--- config.mk ---
export PLATFORM = asap7
export DESIGN_NAME = pipeline_hazard_ctrl
export DESIGN_NICKNAME = d
export VERILOG_FILES = /design/src/rtl/pipeline_hazard_ctrl.sv
export SDC_FILE = /design/constraint.sdc
export NUM_CORES = 1
export LEC_CHECK = 0
export BUFFER_PORTS_ARGS = -buffer_cell BUFx2_ASAP7_75t_R
export CORE_MARGIN = 0.75
export CORE_UTILIZATION = 40
export CORNER = TC
export CTS_BUF_LIST = BUFx16f_ASAP7_75t_R
export CTS_CLUSTER_SIZE = 30
export DETAILED_ROUTE_END_ITERATION = 8
export GPL_ROUTABILITY_DRIVEN = 0
export PLACE_DENSITY_LB_ADDON = 0.2
export SLEW_MARGIN = 20
export SYNTH_ARGS = -nofsm -noshare
export SYNTH_HDL_FRONTEND = slang
export SYNTH_SLANG_ARGS = --single-unit
--- constraint.sdc ---
# times in ps, capacitances in fF
create_clock -name clk -period 780 [get_ports clk]
set_clock_uncertainty 10 [all_clocks]
set_input_delay 117 -clock clk [delete_from_list [all_inputs] [get_ports clk]]
set_output_delay 117 -clock clk [all_outputs]
set_load 1 [all_outputs]
--- src/rtl/pipeline_hazard_ctrl.sv ---
// ============================================================================
// Module  : pipeline_hazard_ctrl
// Purpose : stall/flush sequencer for the 5-stage MIPS pipeline
// Rev     : 1.0  initial release
// ============================================================================
`default_nettype none

module pipeline_hazard_ctrl #(
  parameter int LOAD_STALL_CYCLES = 2,
  parameter int MEM_TIMEOUT       = 255,
  parameter int CNT_W             = 16
) (
  input  logic             clk,
  input  logic             rst,
  input  logic [31:0]      id_ins,
  input  logic             ex_mem_read,
  input  logic [4:0]       ex_write_reg,
  input  logic             ex_branch_taken,
  input  logic             mem_req,
  input  logic             mem_ready,
  output logic             pc_en,
  output logic             if_id_en,
  output logic             if_id_flush,
  output logic             id_ex_flush,
  output logic             ex_mem_en,
  output logic             mem_wb_bubble,
  output logic             mem_timeout,
  output logic [CNT_W-1:0] stall_cycles,
  output logic [1:0]       state
);

  typedef enum logic [1:0] {
    RUN    = 2'd0,
    LSTALL = 2'd1,
    MWAIT  = 2'd2
  } state_t;

  localparam logic [1:0]  c_ls_init = 2'(LOAD_STALL_CYCLES - 1);
  localparam logic [15:0] c_to_last = 16'(MEM_TIMEOUT - 1);

  state_t           r_state;
  state_t           w_state_nxt;
  state_t           w_eff_state;
  logic [1:0]       r_ls_cnt;
  logic [1:0]       w_ls_cnt_nxt;
  logic [15:0]      r_to_cnt;
  logic [15:0]      w_to_cnt_nxt;
  logic             r_timeout;
  logic             w_timeout_nxt;
  logic [CNT_W-1:0] r_stall;

  logic [5:0] w_opcode;
  logic       w_rs_used;
  logic       w_rt_used;
  logic       w_hazard;
  logic       w_to_expire;
  logic       w_hold;
  logic       unused_ins;

  assign w_opcode  = id_ins[31:26];
  assign w_rs_used = !(w_opcode inside {6'b000010, 6'b000011, 6'b001111});
  assign w_rt_used = w_opcode inside {6'b000000, 6'b000100, 6'b000101,
                                      6'b101011, 6'b101000};
  assign unused_ins = ^id_ins[15:0];

  assign w_hazard = ex_mem_read && (ex_write_reg != 5'd0) &&
                    ((w_rs_used && (ex_write_reg == id_ins[25:21])) ||
                     (w_rt_used && (ex_write_reg == id_ins[20:16])));

  // A forced release on timeout behaves exactly like mem_ready arriving.
  assign w_to_expire = (r_state == MWAIT) && !mem_ready && (r_to_cnt == c_to_last);
  assign w_hold      = (r_state == MWAIT) ? (!mem_ready && !w_to_expire)
                                          : (mem_req && !mem_ready);

  // On release, MWAIT resumes whatever it interrupted, tracked by the frozen count.
  assign w_eff_state = (r_state == MWAIT) ? ((r_ls_cnt != 2'd0) ? LSTALL : RUN)
                                          : r_state;

  always_comb begin
    pc_en         = 1'b1;
    if_id_en      = 1'b1;
    if_id_flush   = 1'b0;
    id_ex_flush   = 1'b0;
    ex_mem_en     = 1'b1;
    mem_wb_bubble = 1'b0;
    w_state_nxt   = r_state;
    w_ls_cnt_nxt  = r_ls_cnt;
    w_to_cnt_nxt  = r_to_cnt;
    w_timeout_nxt = r_timeout;

    if (w_hold) begin
      pc_en         = 1'b0;
      if_id_en      = 1'b0;
      ex_mem_en     = 1'b0;
      mem_wb_bubble = 1'b1;
      w_state_nxt   = MWAIT;
      w_to_cnt_nxt  = (r_state == MWAIT) ? (r_to_cnt + 16'd1) : 16'd0;
    end else begin
      w_to_cnt_nxt = 16'd0;
      if (w_to_expire) begin
        w_timeout_nxt = 1'b1;
      end
      if (ex_branch_taken) begin
        if_id_flush  = 1'b1;
        id_ex_flush  = 1'b1;
        w_ls_cnt_nxt = 2'd0;
        w_state_nxt  = RUN;
      end else if (w_eff_state == LSTALL) begin
        // EX holds a bubble here, so the hazard is not re-evaluated.
        pc_en        = 1'b0;
        if_id_en     = 1'b0;
        id_ex_flush  = 1'b1;
        w_ls_cnt_nxt = (r_ls_cnt != 2'd0) ? (r_ls_cnt - 2'd1) : 2'd0;
        w_state_nxt  = (r_ls_cnt > 2'd1) ? LSTALL : RUN;
      end else if (w_hazard) begin
        pc_en        = 1'b0;
        if_id_en     = 1'b0;
        id_ex_flush  = 1'b1;
        w_ls_cnt_nxt = c_ls_init;
        w_state_nxt  = (c_ls_init != 2'd0) ? LSTALL : RUN;
      end else begin
        w_state_nxt  = RUN;
      end
    end

    if (!rst) begin
      pc_en         = 1'b0;
      if_id_en      = 1'b0;
      if_id_flush   = 1'b1;
      id_ex_flush   = 1'b1;
      ex_mem_en     = 1'b0;
      mem_wb_bubble = 1'b1;
    end
  end

  always_ff @(posedge clk) begin
    if (!rst) begin
      r_state   <= RUN;
      r_ls_cnt  <= 2'd0;
      r_to_cnt  <= 16'd0;
      r_timeout <= 1'b0;
      r_stall   <= '0;
    end else begin
      r_state   <= w_state_nxt;
      r_ls_cnt  <= w_ls_cnt_nxt;
      r_to_cnt  <= w_to_cnt_nxt;
      r_timeout <= w_timeout_nxt;
      if (!pc_en && (r_stall != {CNT_W{1'b1}})) begin
        r_stall <= r_stall + CNT_W'(1);
      end
    end
  end

  assign mem_timeout  = r_timeout;
  assign stall_cycles = r_stall;
  assign state        = r_state;

endmodule

`default_nettype wire

--- asap7_excerpts/config.mk ---
# From asap7/config.mk (excerpt)
# A value set with ?= is a default, which the design's own settings replace.
export DONT_USE_CELLS          = *x1p*_ASAP7* *xp*_ASAP7*
export DONT_USE_CELLS          += SDF* ICG*
export MIN_ROUTING_LAYER       ?= M2
export MIN_CLK_ROUTING_LAYER   ?= M4
export MAX_ROUTING_LAYER       ?= M7
--- asap7_excerpts/tech.lef ---
# From asap7/lef/asap7_tech_1x_201209.lef (excerpt)
LAYER M1
  TYPE ROUTING ;
  DIRECTION VERTICAL ;
  PITCH 0.036 ;
  WIDTH 0.018 ;
END M1
LAYER M2
  TYPE ROUTING ;
  DIRECTION HORIZONTAL ;
  WIDTH 0.018 ;
  PITCH 0.045 0.036 ;
END M2
LAYER M3
  TYPE ROUTING ;
  DIRECTION VERTICAL ;
  PITCH 0.036 ;
  WIDTH 0.018 ;
END M3
LAYER M4
  TYPE ROUTING ;
  DIRECTION HORIZONTAL ;
  PITCH 0.048 ;
  WIDTH 0.024 ;
END M4
LAYER M5
  TYPE ROUTING ;
  DIRECTION VERTICAL ;
  PITCH 0.048 ;
  WIDTH 0.024 ;
END M5
LAYER M6
  TYPE ROUTING ;
  DIRECTION HORIZONTAL ;
  PITCH 0.064 ;
  WIDTH 0.032 ;
END M6
LAYER M7
  TYPE ROUTING ;
  DIRECTION VERTICAL ;
  PITCH 0.064 ;
  WIDTH 0.032 ;
  TYPE ROUTING ;
  DIRECTION VERTICAL ;
END M7
# From asap7/lef/asap7sc7p5t_28_R_1x_220121a.lef (excerpt)
SITE asap7sc7p5t
  CLASS CORE ;
  SIZE 0.054 BY 0.270 ;
END asap7sc7p5t
--- asap7_excerpts/setRC.tcl ---
# From asap7/setRC.tcl (excerpt)
# Resistance in kohm and capacitance in fF, per um of wire. Final timing uses extracted values instead.
set_layer_rc -layer M2 -resistance 4.62311E-02 -capacitance 1.84542E-01
set_layer_rc -layer M3 -resistance 3.63251E-02 -capacitance 1.53955E-01
set_layer_rc -layer M4 -resistance 2.03083E-02 -capacitance 1.89434E-01
set_layer_rc -layer M5 -resistance 1.93005E-02 -capacitance 1.71593E-01
set_layer_rc -layer M6 -resistance 1.18619E-02 -capacitance 1.76146E-01
set_layer_rc -layer M7 -resistance 1.25311E-02 -capacitance 1.47030E-01
set_wire_rc -signal -resistance 3.23151E-02 -capacitance 1.73323E-01
set_wire_rc -clock -resistance 5.13971E-02 -capacitance 1.44549E-01
--- asap7_excerpts/cells.lib ---
/* Excerpt of the cell library that the flow read, with its values unchanged. Cells: for some kinds
   of gate, the type with the most instances after synthesis (run 1). It also covers part of the
   worst setup path after layout (run 1). Delay tables are given for some arcs of that path. Where
   several tables fit an arc's edges, the slowest sets its delay; tables that set no delay on this
   path are left out. All files have the units and conditions of the first. Everything else is left
   out. */
/* asap7/lib/NLDM/asap7sc7p5t_INVBUF_RVT_TT_nldm_220122.lib.gz */
library (asap7sc7p5t_INVBUF_RVT_TT_nldm_211120) {
  delay_model : table_lookup;
  capacitive_load_unit (1,ff);
  leakage_power_unit : "1pW";
  time_unit : "1ps";
  voltage_unit : "1V";
  input_threshold_pct_fall : 50;
  input_threshold_pct_rise : 50;
  nom_temperature : 25;
  nom_voltage : 0.7;
  output_threshold_pct_fall : 50;
  output_threshold_pct_rise : 50;
  slew_lower_threshold_pct_fall : 10;
  slew_lower_threshold_pct_rise : 10;
  slew_upper_threshold_pct_fall : 90;
  slew_upper_threshold_pct_rise : 90;
  operating_conditions (PVT_0P7V_25C) {
    process : 1;
    temperature : 25;
    voltage : 0.7;
  }
  lu_table_template (delay_template_7x7_x1) {
    variable_1 : input_net_transition;
    variable_2 : total_output_net_capacitance;
  }
  cell (INVx1_ASAP7_75t_R) {
    area : 0.04374;
    leakage_power () {
      value : 51.1588;
    }
    pin (Y) {
      direction : output;
      function : "!A";
      max_capacitance : 46.08;
    }
    pin (A) {
      direction : input;
      capacitance : 0.619928;
      rise_capacitance : 0.619928;
      fall_capacitance : 0.619647;
    }
  }
  cell (INVx3_ASAP7_75t_R) {
    area : 0.0729;
    pin (Y) {
      direction : output;
      function : "!A";
      max_capacitance : 92.16;
      timing () {
        related_pin : "A";
        timing_sense : negative_unate;
        timing_type : combinational;
        cell_fall (delay_template_7x7_x1) {
          index_1 ("5, 10, 20, 40, 80, 160, 320");
          index_2 ("1.44, 2.88, 5.76, 11.52, 23.04, 46.08, 92.16");
          values ( \
            "5.02483, 6.60537, 9.76791, 16.0529, 28.5313, 53.49, 103.442", \
            "6.43062, 8.34563, 11.4836, 17.7814, 30.2874, 55.1746, 105.261", \
            "8.38607, 10.9878, 14.9703, 21.4408, 33.7908, 58.6813, 108.671", \
            "10.9016, 14.5221, 19.9901, 28.1584, 40.9919, 65.9456, 115.663", \
            "14.0775, 19.1248, 26.7309, 38.0251, 54.6368, 79.9239, 129.536", \
            "18.0532, 24.9279, 35.4328, 51.2369, 74.2073, 107.778, 158.647", \
            "22.4354, 31.8208, 46.311, 68.1924, 99.9926, 145.174, 213.178" \
          );
        }
      }
    }
    pin (A) {
      direction : input;
      capacitance : 1.76686;
      rise_capacitance : 1.76574;
      fall_capacitance : 1.76686;
    }
  }
}
/* asap7/lib/NLDM/asap7sc7p5t_OA_RVT_TT_nldm_211120.lib.gz */
library (asap7sc7p5t_OA_RVT_TT_nldm_211120) {
  lu_table_template (delay_template_7x7_x1) {
    variable_1 : input_net_transition;
    variable_2 : total_output_net_capacitance;
  }
  cell (OA211x2_ASAP7_75t_R) {
    area : 0.11664;
    pin (Y) {
      direction : output;
      function : "(A1 * B * C) + (A2 * B * C)";
      max_capacitance : 92.16;
      timing () {
        related_pin : "B";
        timing_sense : positive_unate;
        timing_type : combinational;
        when : "(A1 * A2 * C)";
        cell_fall (delay_template_7x7_x1) {
          index_1 ("5, 10, 20, 40, 80, 160, 320");
          index_2 ("1.44, 2.88, 5.76, 11.52, 23.04, 46.08, 92.16");
          values ( \
            "35.09, 39.0991, 45.5272, 56.2338, 75.6081, 113.393, 188.486", \
            "36.8354, 40.8781, 47.2683, 57.9714, 77.4708, 115.231, 190.341", \
            "40.1358, 44.159, 50.5925, 61.3056, 80.8182, 118.601, 193.693", \
            "47.7278, 51.6978, 58.1822, 68.9126, 88.4301, 126.244, 201.343", \
            "61.6576, 65.7377, 72.195, 82.9658, 102.491, 140.269, 215.308", \
            "82.877, 87.5061, 94.5731, 105.796, 125.486, 163.275, 238.28", \
            "113.474, 118.779, 126.622, 138.773, 158.961, 196.839, 271.905" \
          );
        }
      }
    }
    pin (A1) {
      direction : input;
      capacitance : 0.488092;
      rise_capacitance : 0.483123;
      fall_capacitance : 0.488092;
    }
    pin (A2) {
      direction : input;
      capacitance : 0.516908;
      rise_capacitance : 0.516651;
      fall_capacitance : 0.516908;
    }
    pin (B) {
      direction : input;
      capacitance : 0.393812;
      rise_capacitance : 0.393812;
      fall_capacitance : 0.387549;
    }
    pin (C) {
      direction : input;
      capacitance : 0.404454;
      rise_capacitance : 0.404454;
      fall_capacitance : 0.395856;
    }
  }
}
/* asap7/lib/NLDM/asap7sc7p5t_SEQ_RVT_TT_nldm_220123.lib */
library (asap7sc7p5t_SEQ_RVT_TT_nldm_220123) {
  cell (DFFHQNx1_ASAP7_75t_R) {
    area : 0.2916;
    leakage_power () {
      value : 229.737;
    }
    pin (QN) {
      direction : output;
      function : "IQN";
      max_capacitance : 46.08;
    }
    pin (CLK) {
      direction : input;
      capacitance : 0.474736;
      rise_capacitance : 0.474467;
      fall_capacitance : 0.474736;
    }
    pin (D) {
      direction : input;
      capacitance : 0.558822;
      rise_capacitance : 0.558822;
      fall_capacitance : 0.555706;
    }
    ff (IQN,IQNN) {
      clocked_on : "CLK";
      next_state : "!D";
    }
  }
}
/* asap7/lib/NLDM/asap7sc7p5t_SIMPLE_RVT_TT_nldm_211120.lib.gz */
library (asap7sc7p5t_SIMPLE_RVT_TT_nldm_211120) {
  lu_table_template (delay_template_7x7_x1) {
    variable_1 : input_net_transition;
    variable_2 : total_output_net_capacitance;
  }
  cell (AND3x1_ASAP7_75t_R) {
    area : 0.08748;
    leakage_power () {
      value : 100.76;
    }
    pin (Y) {
      direction : output;
      function : "(A * B * C)";
      max_capacitance : 46.08;
    }
    pin (A) {
      direction : input;
      capacitance : 0.589755;
      rise_capacitance : 0.589102;
      fall_capacitance : 0.589755;
    }
    pin (B) {
      direction : input;
      capacitance : 0.553015;
      rise_capacitance : 0.553015;
      fall_capacitance : 0.541101;
    }
    pin (C) {
      direction : input;
      capacitance : 0.55229;
      rise_capacitance : 0.55229;
      fall_capacitance : 0.539277;
    }
  }
  cell (XOR2x2_ASAP7_75t_R) {
    area : 0.16038;
    pin (Y) {
      direction : output;
      function : "(A * !B) + (!A * B)";
      max_capacitance : 92.16;
      timing () {
        related_pin : "A";
        timing_sense : positive_unate;
        timing_type : combinational;
        when : "!B";
        cell_fall (delay_template_7x7_x1) {
          index_1 ("5, 10, 20, 40, 80, 160, 320");
          index_2 ("1.44, 2.88, 5.76, 11.52, 23.04, 46.08, 92.16");
          values ( \
            "26.1759, 29.8043, 35.7132, 45.9602, 65.1221, 102.716, 177.642", \
            "27.5639, 31.1877, 37.0978, 47.3571, 66.5034, 104.11, 179.029", \
            "30.7629, 34.3756, 40.287, 50.5458, 69.7226, 107.319, 182.252", \
            "37.2892, 40.904, 46.8308, 57.1119, 76.2887, 113.86, 188.787", \
            "47.2866, 51.0769, 57.1851, 67.6485, 86.8907, 124.51, 199.455", \
            "60.94, 65.0795, 71.4726, 82.0373, 101.366, 139.153, 214.097", \
            "79.6934, 84.3807, 91.3588, 102.344, 121.768, 159.486, 234.448" \
          );
        }
      }
    }
    pin (A) {
      direction : input;
      capacitance : 0.920837;
      rise_capacitance : 0.839147;
      fall_capacitance : 0.920837;
    }
    pin (B) {
      direction : input;
      capacitance : 0.972031;
      rise_capacitance : 0.972031;
      fall_capacitance : 0.964337;
    }
  }
}
* The excerpt's cells in the synthesized netlist (run 1) *
cells by type
  library cell                   number  area (um2)
  DFFHQNx1                       37      10.789
  INVx1                          28      1.225
  AND3x1                         19      1.662
  XOR2x2                         14      2.245
  OA211x2                        12      1.400
  INVx3                          1       0.073
  types not in the excerpt (21)  120     12.291
  total                          231     29.685

* Worst setup path after layout (run 1), arc by arc *
Loads are pin plus wire capacitance. Wire resistance can move a delay away from a plain table lookup.

launch
  kind = input port to output port
  arrival at the input port = 117.0 ps

arcs
  library cell  arc    edges       input wire delay (ps)  input slew (ps)  fanout  load (fF)  cell delay (ps)
  BUFx2         A->Y   fall->fall  0.0                    0.1              3       2.77       19.5
  XOR2x2        A->Y   fall->fall  0.2                    14.3             1       0.59       26.8
  OR3x1         C->Y   fall->fall  0.0                    8.9              1       0.70       28.7
  OR5x1         E->Y   fall->fall  0.1                    11.6             1       0.45       45.1
  OA211x2       B->Y   fall->fall  0.0                    13.8             4       3.83       44.1
  OAI21x1       A2->Y  fall->rise  0.3                    24.2             10      9.50       49.1
  INVx3         A->Y   rise->fall  0.6                    92.0             23      18.76      49.3
  BUFx2         A->Y   fall->fall  3.1                    68.3             1       1.12       35.8

end of the path
  arrival = 420.0 ps
  required time = 653.0 ps
  slack = 233.0 ps

==> summary.txt, run 1 <==
Synth
  – Synth cell types: 27
  – Sequential area share after synthesis: 36.3%
  – Synthesized area per cell: 0.129 um2
  – Mapped Cells: roughly 230
  – Post-Syn Nets: between 200 and 300
  – Yosys warns: 1
  – FF+latch count, synth: 37
  – Post-Syn Area: 29.7 um2

Setup path
  – R2r setup slk: between 300 and 400 ps
  – Critical Path RT: 653 ps
  – WS Path Type: in -> out
  – Crit start category: input pin
  – CP endpoint kind: primary output
  – Crit Path Max Fanout: 23
  – Arrival time worst endpoint: about 420 ps

GRT
  – Grt total ovfl: 0
  – Vias in the first global route: 2047
  – Largest net degree at the start of global routing: 24
  – First-pass GRT wire length: 855 um
  – Total GRT Usage: between 6 and 7%

Floorplan
  – Die height: 10.1 um
  – # IOs: 68
  – Die W: just over 10 um
  – Core ar.: ~72 um2
  – Die ar.: between 100 and 150 um2
  – Site Rows: 31
  – Initial core utilization: about two fifths

Layout
  – Fill cells: ~420
  – Commonest non-fill, non-tap cell in the layout: BUFx2
  – Most frequent cells in the layout: BUFx2, DFFHQNx1, INVx1
  – Layout Nets: roughly 320
  – Ratio of cells with drive above 1 in the final layout: a little under 40%
  – ANT cells: 0
  – Multi-input gate area: 16.9 um2
  – Area Overhead vs Synth: 22.4%
  – Reg area: 10.8 um2

Clocking
  – CTS tree: done
  – Clock Latency Late Sink: roughly 40 ps
  – Post-cts sizing count: 0
  – Root buffer cell: BUFx16f
  – Clock Tree Buf Depth: 2
  – H-tree depth: 2
  – Post-CTS setup buffers: 0
  – Clock transition at path regs: 10 ps
  – TritonCTS Buffers: 5
  – Hold Buf Count CTS: 0
  – CTS sink count: 37

Detailed routing
  – WL/cell: 1.49 um
  – Antenna-violating nets left: 0
  – Detailed Route WL: approximately 510 um
  – Pre-antenna DRT Iters: 2
  – Via count: around 2100
  – Drc violations: 0
  – Vias per inst: 6.12
  – Initial DRC count: 30

Place
  – HPWL Detailed: ~400 um
  – Number of I/O port buffers: 51

STA
  – RSZ-0062 raised after global routing: false
  – Tcrit/Tclk final: a little over two thirds
  – Setup TNS: 0 ps
  – Slew Viols, Final: 0
  – # setup viols final: 0
  – Fmax: around 1800 MHz
  – Slew margin rel.: a little under three quarters
  – Least-Margin Pin Slew: about 90 ps
  – Final min period: 547 ps
  – WHS: ~43 ps
  – Final hold violation count: 0

Power
  – Tot Pwr: around 0.00014 W
  – Cell Pwr Density: between 3000 and 4000 mW/mm2
  – VDD IR-drop max: roughly 1.4 mV
  – P_leak: around 33 nW

Status
  – Outcome: finished clean

Hold path
  – Hold crit path type: reg -> reg

Run
  – Max-cap violations: 0
-- flip-flops by register name, indices dropped and copies added, names as in the netlist --
signal        count
mem_timeout       1
r_to_cnt         16
stall_cycles     16
state             2
r_ls_cnt          2
-- per-stage QoR --
step | std cells | setup slack [ps] | cell area (um2) | util [%]
CTS | 344 | 232 | 36.3 | 50.6
finish | 344 | 233 | 36.3 | 50.6
floorplan | 231 | 282 | 29.7 | -
global route | 344 | 221 | 36.3 | 50.6
detailed placement | 336 | 232 | 34.6 | 48.1
global placement | 336 | 232 | 34.6 | 48.1
-- cells in the mapped netlist (all sizes together) --
library cell   n  share of area [%]
DFFHQN        37                 36
OA211         12                4.7
OR2           11                3.2
OA31           1               0.74
AO31           2                1.6
INV           29                4.4
AO21           8                2.4
AOI211         3                1.8
AND4           2               0.69
OA21           6                2.1
OR5            7                2.8
AOI21          4                1.6
NAND3          1               0.54
XOR2          14                7.6
AND5           3                1.2
NOR2          11                3.2
OR4            9                3.1
NAND2         11                3.2
OR3           13                3.8
OAI21         12                4.7
AND2           7                2.1
NOR3           1               0.54
BUF            8                2.2
AND3          19                5.6
-- worst max-delay path, cell delays in order --
cell and delay [ps]:
BUFx2 20, XOR2x2 27, OR3x1 29, OR5x1 45, OA211x2 44, OAI21x1 49, INVx3 49, BUFx2 36
-- per-layer routing --
layer / GRT usage, % / routed length (um)
M5: 2.29 / 19
M6: 0 / 0
M3: 12.0 / 230
M2: 14.6 / 222
M4: 2.76 / 42
M7: 0 / 0
-- report_power, final --
group | switching [W] | internal (W) | leakage, nW
Combinational | 0.00000672 | 0.00000719 | 22.2
Sequential | 0.000000582 | 0.0000575 | 8.11
Clock | 0.0000240 | 0.0000453 | 2.71
-- cell type report --
cell class	count	share of cell area (%)
clock buffer	5	4.41
clock inverter	3	0.482
inverter	29	3.57
multi-input combinational	157	46.6
sequential	37	29.7
tap	62	4.98
timing repair buffer	51	10.2
-- cells by family (layout without fill, tap and decap cells) --
group | after synthesis | in the layout | synth area share [%]
simple gates | 95 | 95 | 30.0
compound gates | 48 | 48 | 19.5
flops | 37 | 37 | 36.3
buf+inv | 37 | 88 | 6.58
xor+xnor | 14 | 14 | 7.56
-- final timing paths --
path                                 startpoint      endpoint  depth (start not counted)
worst max-delay path            ex_write_reg[4]         pc_en                          8
worst min-delay path                r_ls_cnt[1]   r_ls_cnt[1]                          1
worst max register to register      r_to_cnt[1]  r_to_cnt[15]                          7
worst min register to register      r_ls_cnt[1]   r_ls_cnt[1]                          1
(Power assumes the default switching activity.)
==> run 2: changes to the inputs <==
--- a/config.mk
+++ b/config.mk
@@ -5,6 +5,7 @@
 export SDC_FILE = /design/constraint.sdc
 export NUM_CORES = 1
 export LEC_CHECK = 0
+export ABC_AREA = 1
 export BUFFER_PORTS_ARGS = -buffer_cell BUFx2_ASAP7_75t_R
 export CORE_MARGIN = 0.75
 export CORE_UTILIZATION = 40
==> constraint.sdc (replaced) <==
# times in ps, capacitances in fF
create_clock -name clk -period 481 [get_ports clk]
set_clock_uncertainty 10 [all_clocks]
set_input_delay 72.15 -clock clk [delete_from_list [all_inputs] [get_ports clk]]
set_output_delay 72.15 -clock clk [all_outputs]
set_load 1 [all_outputs]
==> summary.txt, run 2 <==
Power
  – Cell Pwr Density: 5780 mW/mm2 (+49%)
  – VDD IR-drop max: 2.73 mV (+95%)
  – P_leak: 37.6 nW (+14%)

GRT
  – M3 Use GR: 12.7% (+0.72 points)
  – Grt total ovfl: 0 (unchanged)
  – Total GRT Usage: 6.25% (-0.20 points)
  – Vias in the first global route: 2518 (+23%)
  – First-pass GRT wire length: 1030 um (+21%)
  – Largest net degree at the start of global routing: 16 (-33%)
  – M2 Usage GRT: 13.6% (-0.95 points)
  – Gr busiest metal: M2
  – GRT M4 Usage: 2.31% (-0.44 points)

Layout
  – Layout Nets: 417 (+29%)
  – Commonest non-fill, non-tap cell in the layout: INVx1
  – Ratio of cells with drive above 1 in the final layout: 33.1% (-6.6 points)
  – Most frequent cells in the layout: INVx1, BUFx2, NOR2x1, DFFHQNx1, NAND2x1
  – Final Non-Filler Cells: 447 (+30%)
  – ANT cells: 0 (unchanged)
  – Area Overhead vs Synth: 18.0%
  – Post-route cell area: 45.7 um2 (+26%)

Clocking
  – Root buffer cell: BUFx16f
  – Post-cts sizing count: 0 (unchanged)
  – H-tree depth: 2 (unchanged)
  – TritonCTS Buffers: 5 (unchanged)
  – CTS tree: done
  – Clock Latency Late Sink: 40 ps (about the same)
  – Post-CTS setup buffers: 0 (unchanged)
  – Clock transition at path regs: 11 ps (about the same)
  – Hold Buf Count CTS: 0 (unchanged)
  – Clock Tree Buf Depth: 2 (unchanged)
  – CTS sink count: 37 (unchanged)

STA
  – # setup viols final: 0 (unchanged)
  – Setup TNS: 0 ps (unchanged)
  – Least-Margin Pin Slew: 141 ps (+48.9 ps)
  – Final min period: roughly 400 ps
  – RSZ-0062 raised after global routing: false
  – Tcrit/Tclk final: 84.8%
  – Slew margin rel.: 55.9% (-15 points)
  – Fmax: roughly 2500 MHz
  – Slew Viols, Final: 0 (unchanged)
  – Final hold violation count: 0 (unchanged)

Synth
  – Synth top area cells: DFFHQNx1, NOR2x1, XOR2x2
  – Largest family of logic cells by synthesized area: simple AND/OR/NAND/NOR gates
  – Most used flip-flop cell after synthesis: DFFHQNx1
  – Post-Syn Nets: 365 (+33%)
  – Yosys warns: 1 (unchanged)
  – Post-synthesis adder-cell area fraction: 0% (unchanged)
  – FFs w/ async S/R, synth: 0% (unchanged)
  – Synthesized area per cell: 0.120 um2 (-6.4%)
  – Post-Syn Area: 38.7 um2 (+30%)
  – Compound-Gate Fraction of Synth Area: 16.2% (-3.3 points)
  – Sequential area share after synthesis: 27.9% (-8.5 points)
  – Most frequent cell after synthesis: INVx1
  – XOR/XNOR Fraction of Synth Area: 9.94% (+2.4 points)
  – Simple-Gate Fraction of Synth Area: 36.4% (+6.4 points)
  – Leading area contributor after synthesis: DFFHQNx1
  – Mapped Cells: 322 (+39%)
  – Top cells by count, synth: INVx1, DFFHQNx1, NOR2x1
  – Synth cell types: 31 (+15%)
  – FF+latch count, synth: 37 (unchanged)
  – Post-synth top area share: 27.9% (-8.5 points)

Setup path
  – CP endpoint kind: primary output
  – CP most frequent cell: NAND2x1
  – Crit Path Max Fanout: 3 (-87%)
  – Arrival time worst endpoint: 326 ps (-94 ps)
  – CP max-delay cell: DFFHQNx1
  – Critical-path cell list: OR2x2 -> OR4x1 -> OAI21x1 -> NOR2x1 -> INVx1 -> NAND2x1 -> NAND2x1 -> AO21x1 -> BUFx2
  – Crit start category: flip-flop
  – WS Path Type: reg -> out
  – Critical Path RT: 399 ps (-254 ps)
  – Crit path largest cell delay: 58 ps (+9 ps)

Detailed routing
  – Pre-antenna DRT Iters: 2 (unchanged)
  – Antenna-violating nets left: 0 (unchanged)
  – Drc violations: 0 (unchanged)
  – Detailed Route WL: 599 um (+17%)
  – Via count: 2468 (+17%)
  – Initial DRC count: 46 (+53%)
  – Vias per inst: 5.52 (-9.8%)
  – WL/cell: 1.34 um (-10%)

Floorplan
  – # IOs: 68 (unchanged)
  – Die height: 11.3 um (+12%)
  – Core ar.: 95.5 um2 (+33%)
  – Site Rows: 36 (+16%)
  – Die ar.: 129 um2 (+26%)
  – Initial core utilization: 40.5% (-0.77 points)
  – Die W: 11.3 um (+12%)

Run
  – Max-cap violations: 0 (unchanged)

Place
  – Post-placement cell area: 43.9 um2 (+27%)
  – Dpl cells: 439 (+31%)
  – HPWL Detailed: 490 um (+23%)
  – Number of I/O port buffers: 51 (unchanged)

Status
  – Outcome: finished clean

Hold path
  – Hold crit path type: reg -> reg
==> run 2: changes by cell type after synthesis, sizes merged, moves of 6 or more <==
cell	previous run	this run
AOI21	4	15
INV	29	63
NAND2	11	40
NAND3	1	7
NOR2	11	50
OA211	12	2
OAI21	12	24
OR2	11	2
OR3	13	1
OR4	9	1
OR5	7	0
==> run 2: power breakdown <==
group | internal [W] | switching, W | leakage, nW | total (W)
logic | 0.0000214 | 0.0000292 | 26.6 | 0.0000507
clock network | 0.0000744 | 0.0000410 | 2.81 | 0.000115
registers | 0.0000957 | 0.00000233 | 8.18 | 0.0000981
total | 0.000192 | 0.0000725 | 37.6 | 0.000264
==> run 2: kinds of logic after synthesis <==
family	Yosys count
simple gates	135
buf+inv	71
compound gates	55
flops	37
xor+xnor	24
==> run 2: stage by stage <==
step	power (W)	setup WS (ps)	util [%]	hold slack [ps]
after global routing	0.000272	58.3	47.8	52.7
final	0.000264	72.9	47.8	50.2
after detailed placement	0.000152	102	45.9	50.6
after floorplan	0.000141	140	-	45.1
after CTS	0.000267	70.2	47.8	50.9
after global placement	0.000151	101	45.9	49.9
==> run 2: area by class of cell <==
type | instances | area [um2]
sequential | 37 | 10.8
tap | 72 | 2.10
clock inverter | 3 | 0.233
multi-input combinational | 214 | 24.2
fill | 523 | 49.8
clock buffer | 5 | 1.60
timing repair buffer | 53 | 3.89
inverter | 63 | 2.89
==> run 2: worst max-delay path, delay by kind of cell (launching register included) <==
family                 cells  cell delay (ps)
AND/OR/NAND/NOR            5              138
flip-flops                 1               58
AO/OA/AOI/OAI              2               48
buffers and inverters      2               39
==> run 2: final timing paths <==
check	start	to	slack, ps	depth (start not counted)
setup reg to reg	stall_cycles[0]	stall_cycles[14]	129	11
hold / removal	r_ls_cnt[1]	r_ls_cnt[1]	50	1
hold reg to reg	r_ls_cnt[1]	r_ls_cnt[1]	50	1
setup / recovery	r_to_cnt[4]	id_ex_flush	73	9
==> run 2: routing by layer <==
metal  up-vias  wire length, um  share of wire, %
M1        1100                -                 -
M2        1258              252                42
M3          84              291                49
M4          26               39               6.5
M5           0               16               2.7
M6           0                0                 0
M7           -                0                 0
==> run 3: changes to the inputs <==
--- a/config.mk
+++ b/config.mk
@@ -5,7 +5,7 @@
 export SDC_FILE = /design/constraint.sdc
 export NUM_CORES = 1
 export LEC_CHECK = 0
-export ABC_AREA = 1
+export ABC_AREA = 0
 export BUFFER_PORTS_ARGS = -buffer_cell BUFx2_ASAP7_75t_R
 export CORE_MARGIN = 0.75
 export CORE_UTILIZATION = 40
==> constraint.sdc (replaced) <==
# times in ps, capacitances in fF
create_clock -name clk -period 420 [get_ports clk]
set_clock_uncertainty 10 [all_clocks]
set_input_delay 63 -clock clk [delete_from_list [all_inputs] [get_ports clk]]
set_output_delay 63 -clock clk [all_outputs]
set_load 1 [all_outputs]
==> summary.txt, run 3 (synthesis results as in run 1) <==
Setup path
  – Crit start category: flip-flop
  – WS Path Type: reg -> out
  – Critical-path cell list: AND4x1 -> AND5x1 -> AO31x2 -> OA21x2 -> OAI21x1 -> INVx3 -> BUFx2
  – R2r setup slk: 33 ps (-96 ps)
  – CP endpoint kind: primary output
  – CP max-delay cell: DFFHQNx1
  – Buf+Inv Stages, Crit Path: 2 (unchanged)
  – Delay-heaviest family, CP: simple AND/OR/NAND/NOR gates
  – Crit path largest cell delay: 63 ps (+4 ps)
  – Crit Path Max Fanout: 17 (+14)
  – Critical Path RT: 347 ps (-52 ps)
  – Arrival time worst endpoint: 330 ps (+4 ps)

Power
  – P_leak: 34.2 nW (-9.0%)
  – Cell Pwr Density: 7030 mW/mm2 (+22%)
  – VDD IR-drop max: 2.94 mV (+8.0%)

Place
  – HPWL Detailed: 405 um (-17%)
  – Post-placement cell area: 35.1 um2 (-20%)
  – Number of I/O port buffers: 51 (unchanged)

STA
  – Setup TNS: 0 ps (unchanged)
  – # setup viols final: 0 (unchanged)
  – Least-Margin Pin Slew: 90.5 ps (-50.5 ps)
  – Final hold violation count: 0 (unchanged)
  – RSZ-0062 raised after global routing: false
  – Slew margin rel.: 71.7% (+16 points)
  – Final min period: 403 ps
  – Slew Viols, Final: 0 (unchanged)
  – Fmax: 2480 MHz
  – Tcrit/Tclk final: 95.9%
  – WHS: 41.7 ps (-8.48 ps)

Layout
  – Layout Nets: 331 (-21%)
  – ANT cells: 0 (unchanged)
  – Most frequent cells in the layout: BUFx2, DFFHQNx1, INVx1
  – Post-route cell area: 36.9 um2 (-19%)
  – Area Overhead vs Synth: 24.2%
  – Fill cells: 404 (-23%)
  – Ratio of cells with drive above 1 in the final layout: 41.0% (+7.9 points)
  – Commonest non-fill, non-tap cell in the layout: BUFx2

Detailed routing
  – Detailed Route WL: 517 um (-14%)
  – DRT M2 WL: 218 um (-13%)
  – Vias per inst: 6.18 (+12%)
  – WL/cell: 1.48 um (+10%)
  – Pre-antenna DRT Iters: 2 (unchanged)
  – Via count: 2164 (-12%)
  – Antenna-violating nets left: 0 (unchanged)
  – WL M4: 48 um (+23%)
  – Initial DRC count: 18 (-61%)
  – Drc violations: 0 (unchanged)
  – DR WL M3: 230 um (-21%)

GRT
  – Grt total ovfl: 0 (unchanged)
  – First-pass GRT wire length: 852 um (-18%)
  – Largest net degree at the start of global routing: 18 (+2)
  – Total GRT Usage: 6.45% (+0.20 points)
  – Vias in the first global route: 2022 (-20%)

Run
  – Max-cap violations: 0 (unchanged)

Clocking
  – Root buffer cell: BUFx16f
  – Clock transition at path regs: 10 ps (about the same)
  – Clock Tree Buf Depth: 2 (unchanged)
  – CTS tree: done
  – Hold Buf Count CTS: 0 (unchanged)
  – TritonCTS Buffers: 5 (unchanged)
  – Clock Latency Late Sink: 40 ps (about the same)
  – H-tree depth: 2 (unchanged)
  – CTS sink count: 37 (unchanged)

Floorplan
  – Core ar.: 71.9 um2 (-25%)
  – Die W: 10.1 um (-11%)
  – Die ar.: 102 um2 (-20%)
  – Die height: 10.1 um (-11%)
  – # IOs: 68 (unchanged)
  – Site Rows: 31 (-14%)
  – Initial core utilization: 41.3% (+0.77 points)

Hold path
  – Hold crit path type: in -> reg

Status
  – Outcome: finished clean
==> run 3: changes by cell type in the layout (fill, tap and decap cells not counted), moves of 10 or more <==
cell,previous run,this run
OR3x1,1,13
OAI21x1,24,12
INVx1,58,29
NOR2x2,13,0
NAND2x1,34,11
OA211x2,2,12
AOI21x1,15,4
NOR2x1,37,11
==> run 3: cell type report <==
class | count | area, um2 | share of cell area, %
Multi-Input combinational cell | 157 | 16.9 | 45.9
Sequential cell | 37 | 10.8 | 29.3
Timing Repair Buffer | 58 | 4.33 | 11.7
Tap cell | 62 | 1.81 | 4.90
Clock buffer | 5 | 1.60 | 4.35
Inverter | 29 | 1.30 | 3.52
Clock inverter | 2 | 0.102 | 0.277
==> run 3: where the power goes <==
group          internal, W  switching (W)  total [W]
clock network    0.0000831      0.0000417   0.000125
logic            0.0000139      0.0000127  0.0000267
registers         0.000107     0.00000102   0.000108
==> run 3: stage by stage <==
step                setup slack (ps)  instances  util (%)  power, W
floorplan                       28.9        231         -  0.000128
global placement                36.6        342      48.8  0.000137
detailed placement              35.4        342      48.8  0.000137
CTS                             9.98        349      51.2  0.000261
global route                    4.22        350      51.3  0.000265
finish                          17.3        350      51.3  0.000259
==> run 3: metal layers <==
layer / part of all wire, % / GRT usage, % / vias to the layer above
M2: 42 / 14.6 / 1109
M4: 9.3 / 2.88 / 23
M1: - / - / 920
M7: 0 / 0 / -
M6: 0 / 0 / 0
M3: 44 / 11.9 / 112
M5: 3.7 / 2.24 / 0
==> run 3: repair_timing <==
action	4_1_cts	5_1_grt
setup buffers	0	1
gates resized for setup	0	0
setup endpoints to repair	0	2
==> run 3: final timing paths <==
kind | from | to | cells past startpoint
setup / recovery | r_to_cnt[10] | if_id_en | 7
hold / removal | mem_req | state[1] | 2
setup reg to reg | stall_cycles[2] | stall_cycles[4] | 7
hold reg to reg | r_ls_cnt[1] | r_ls_cnt[1] | 1
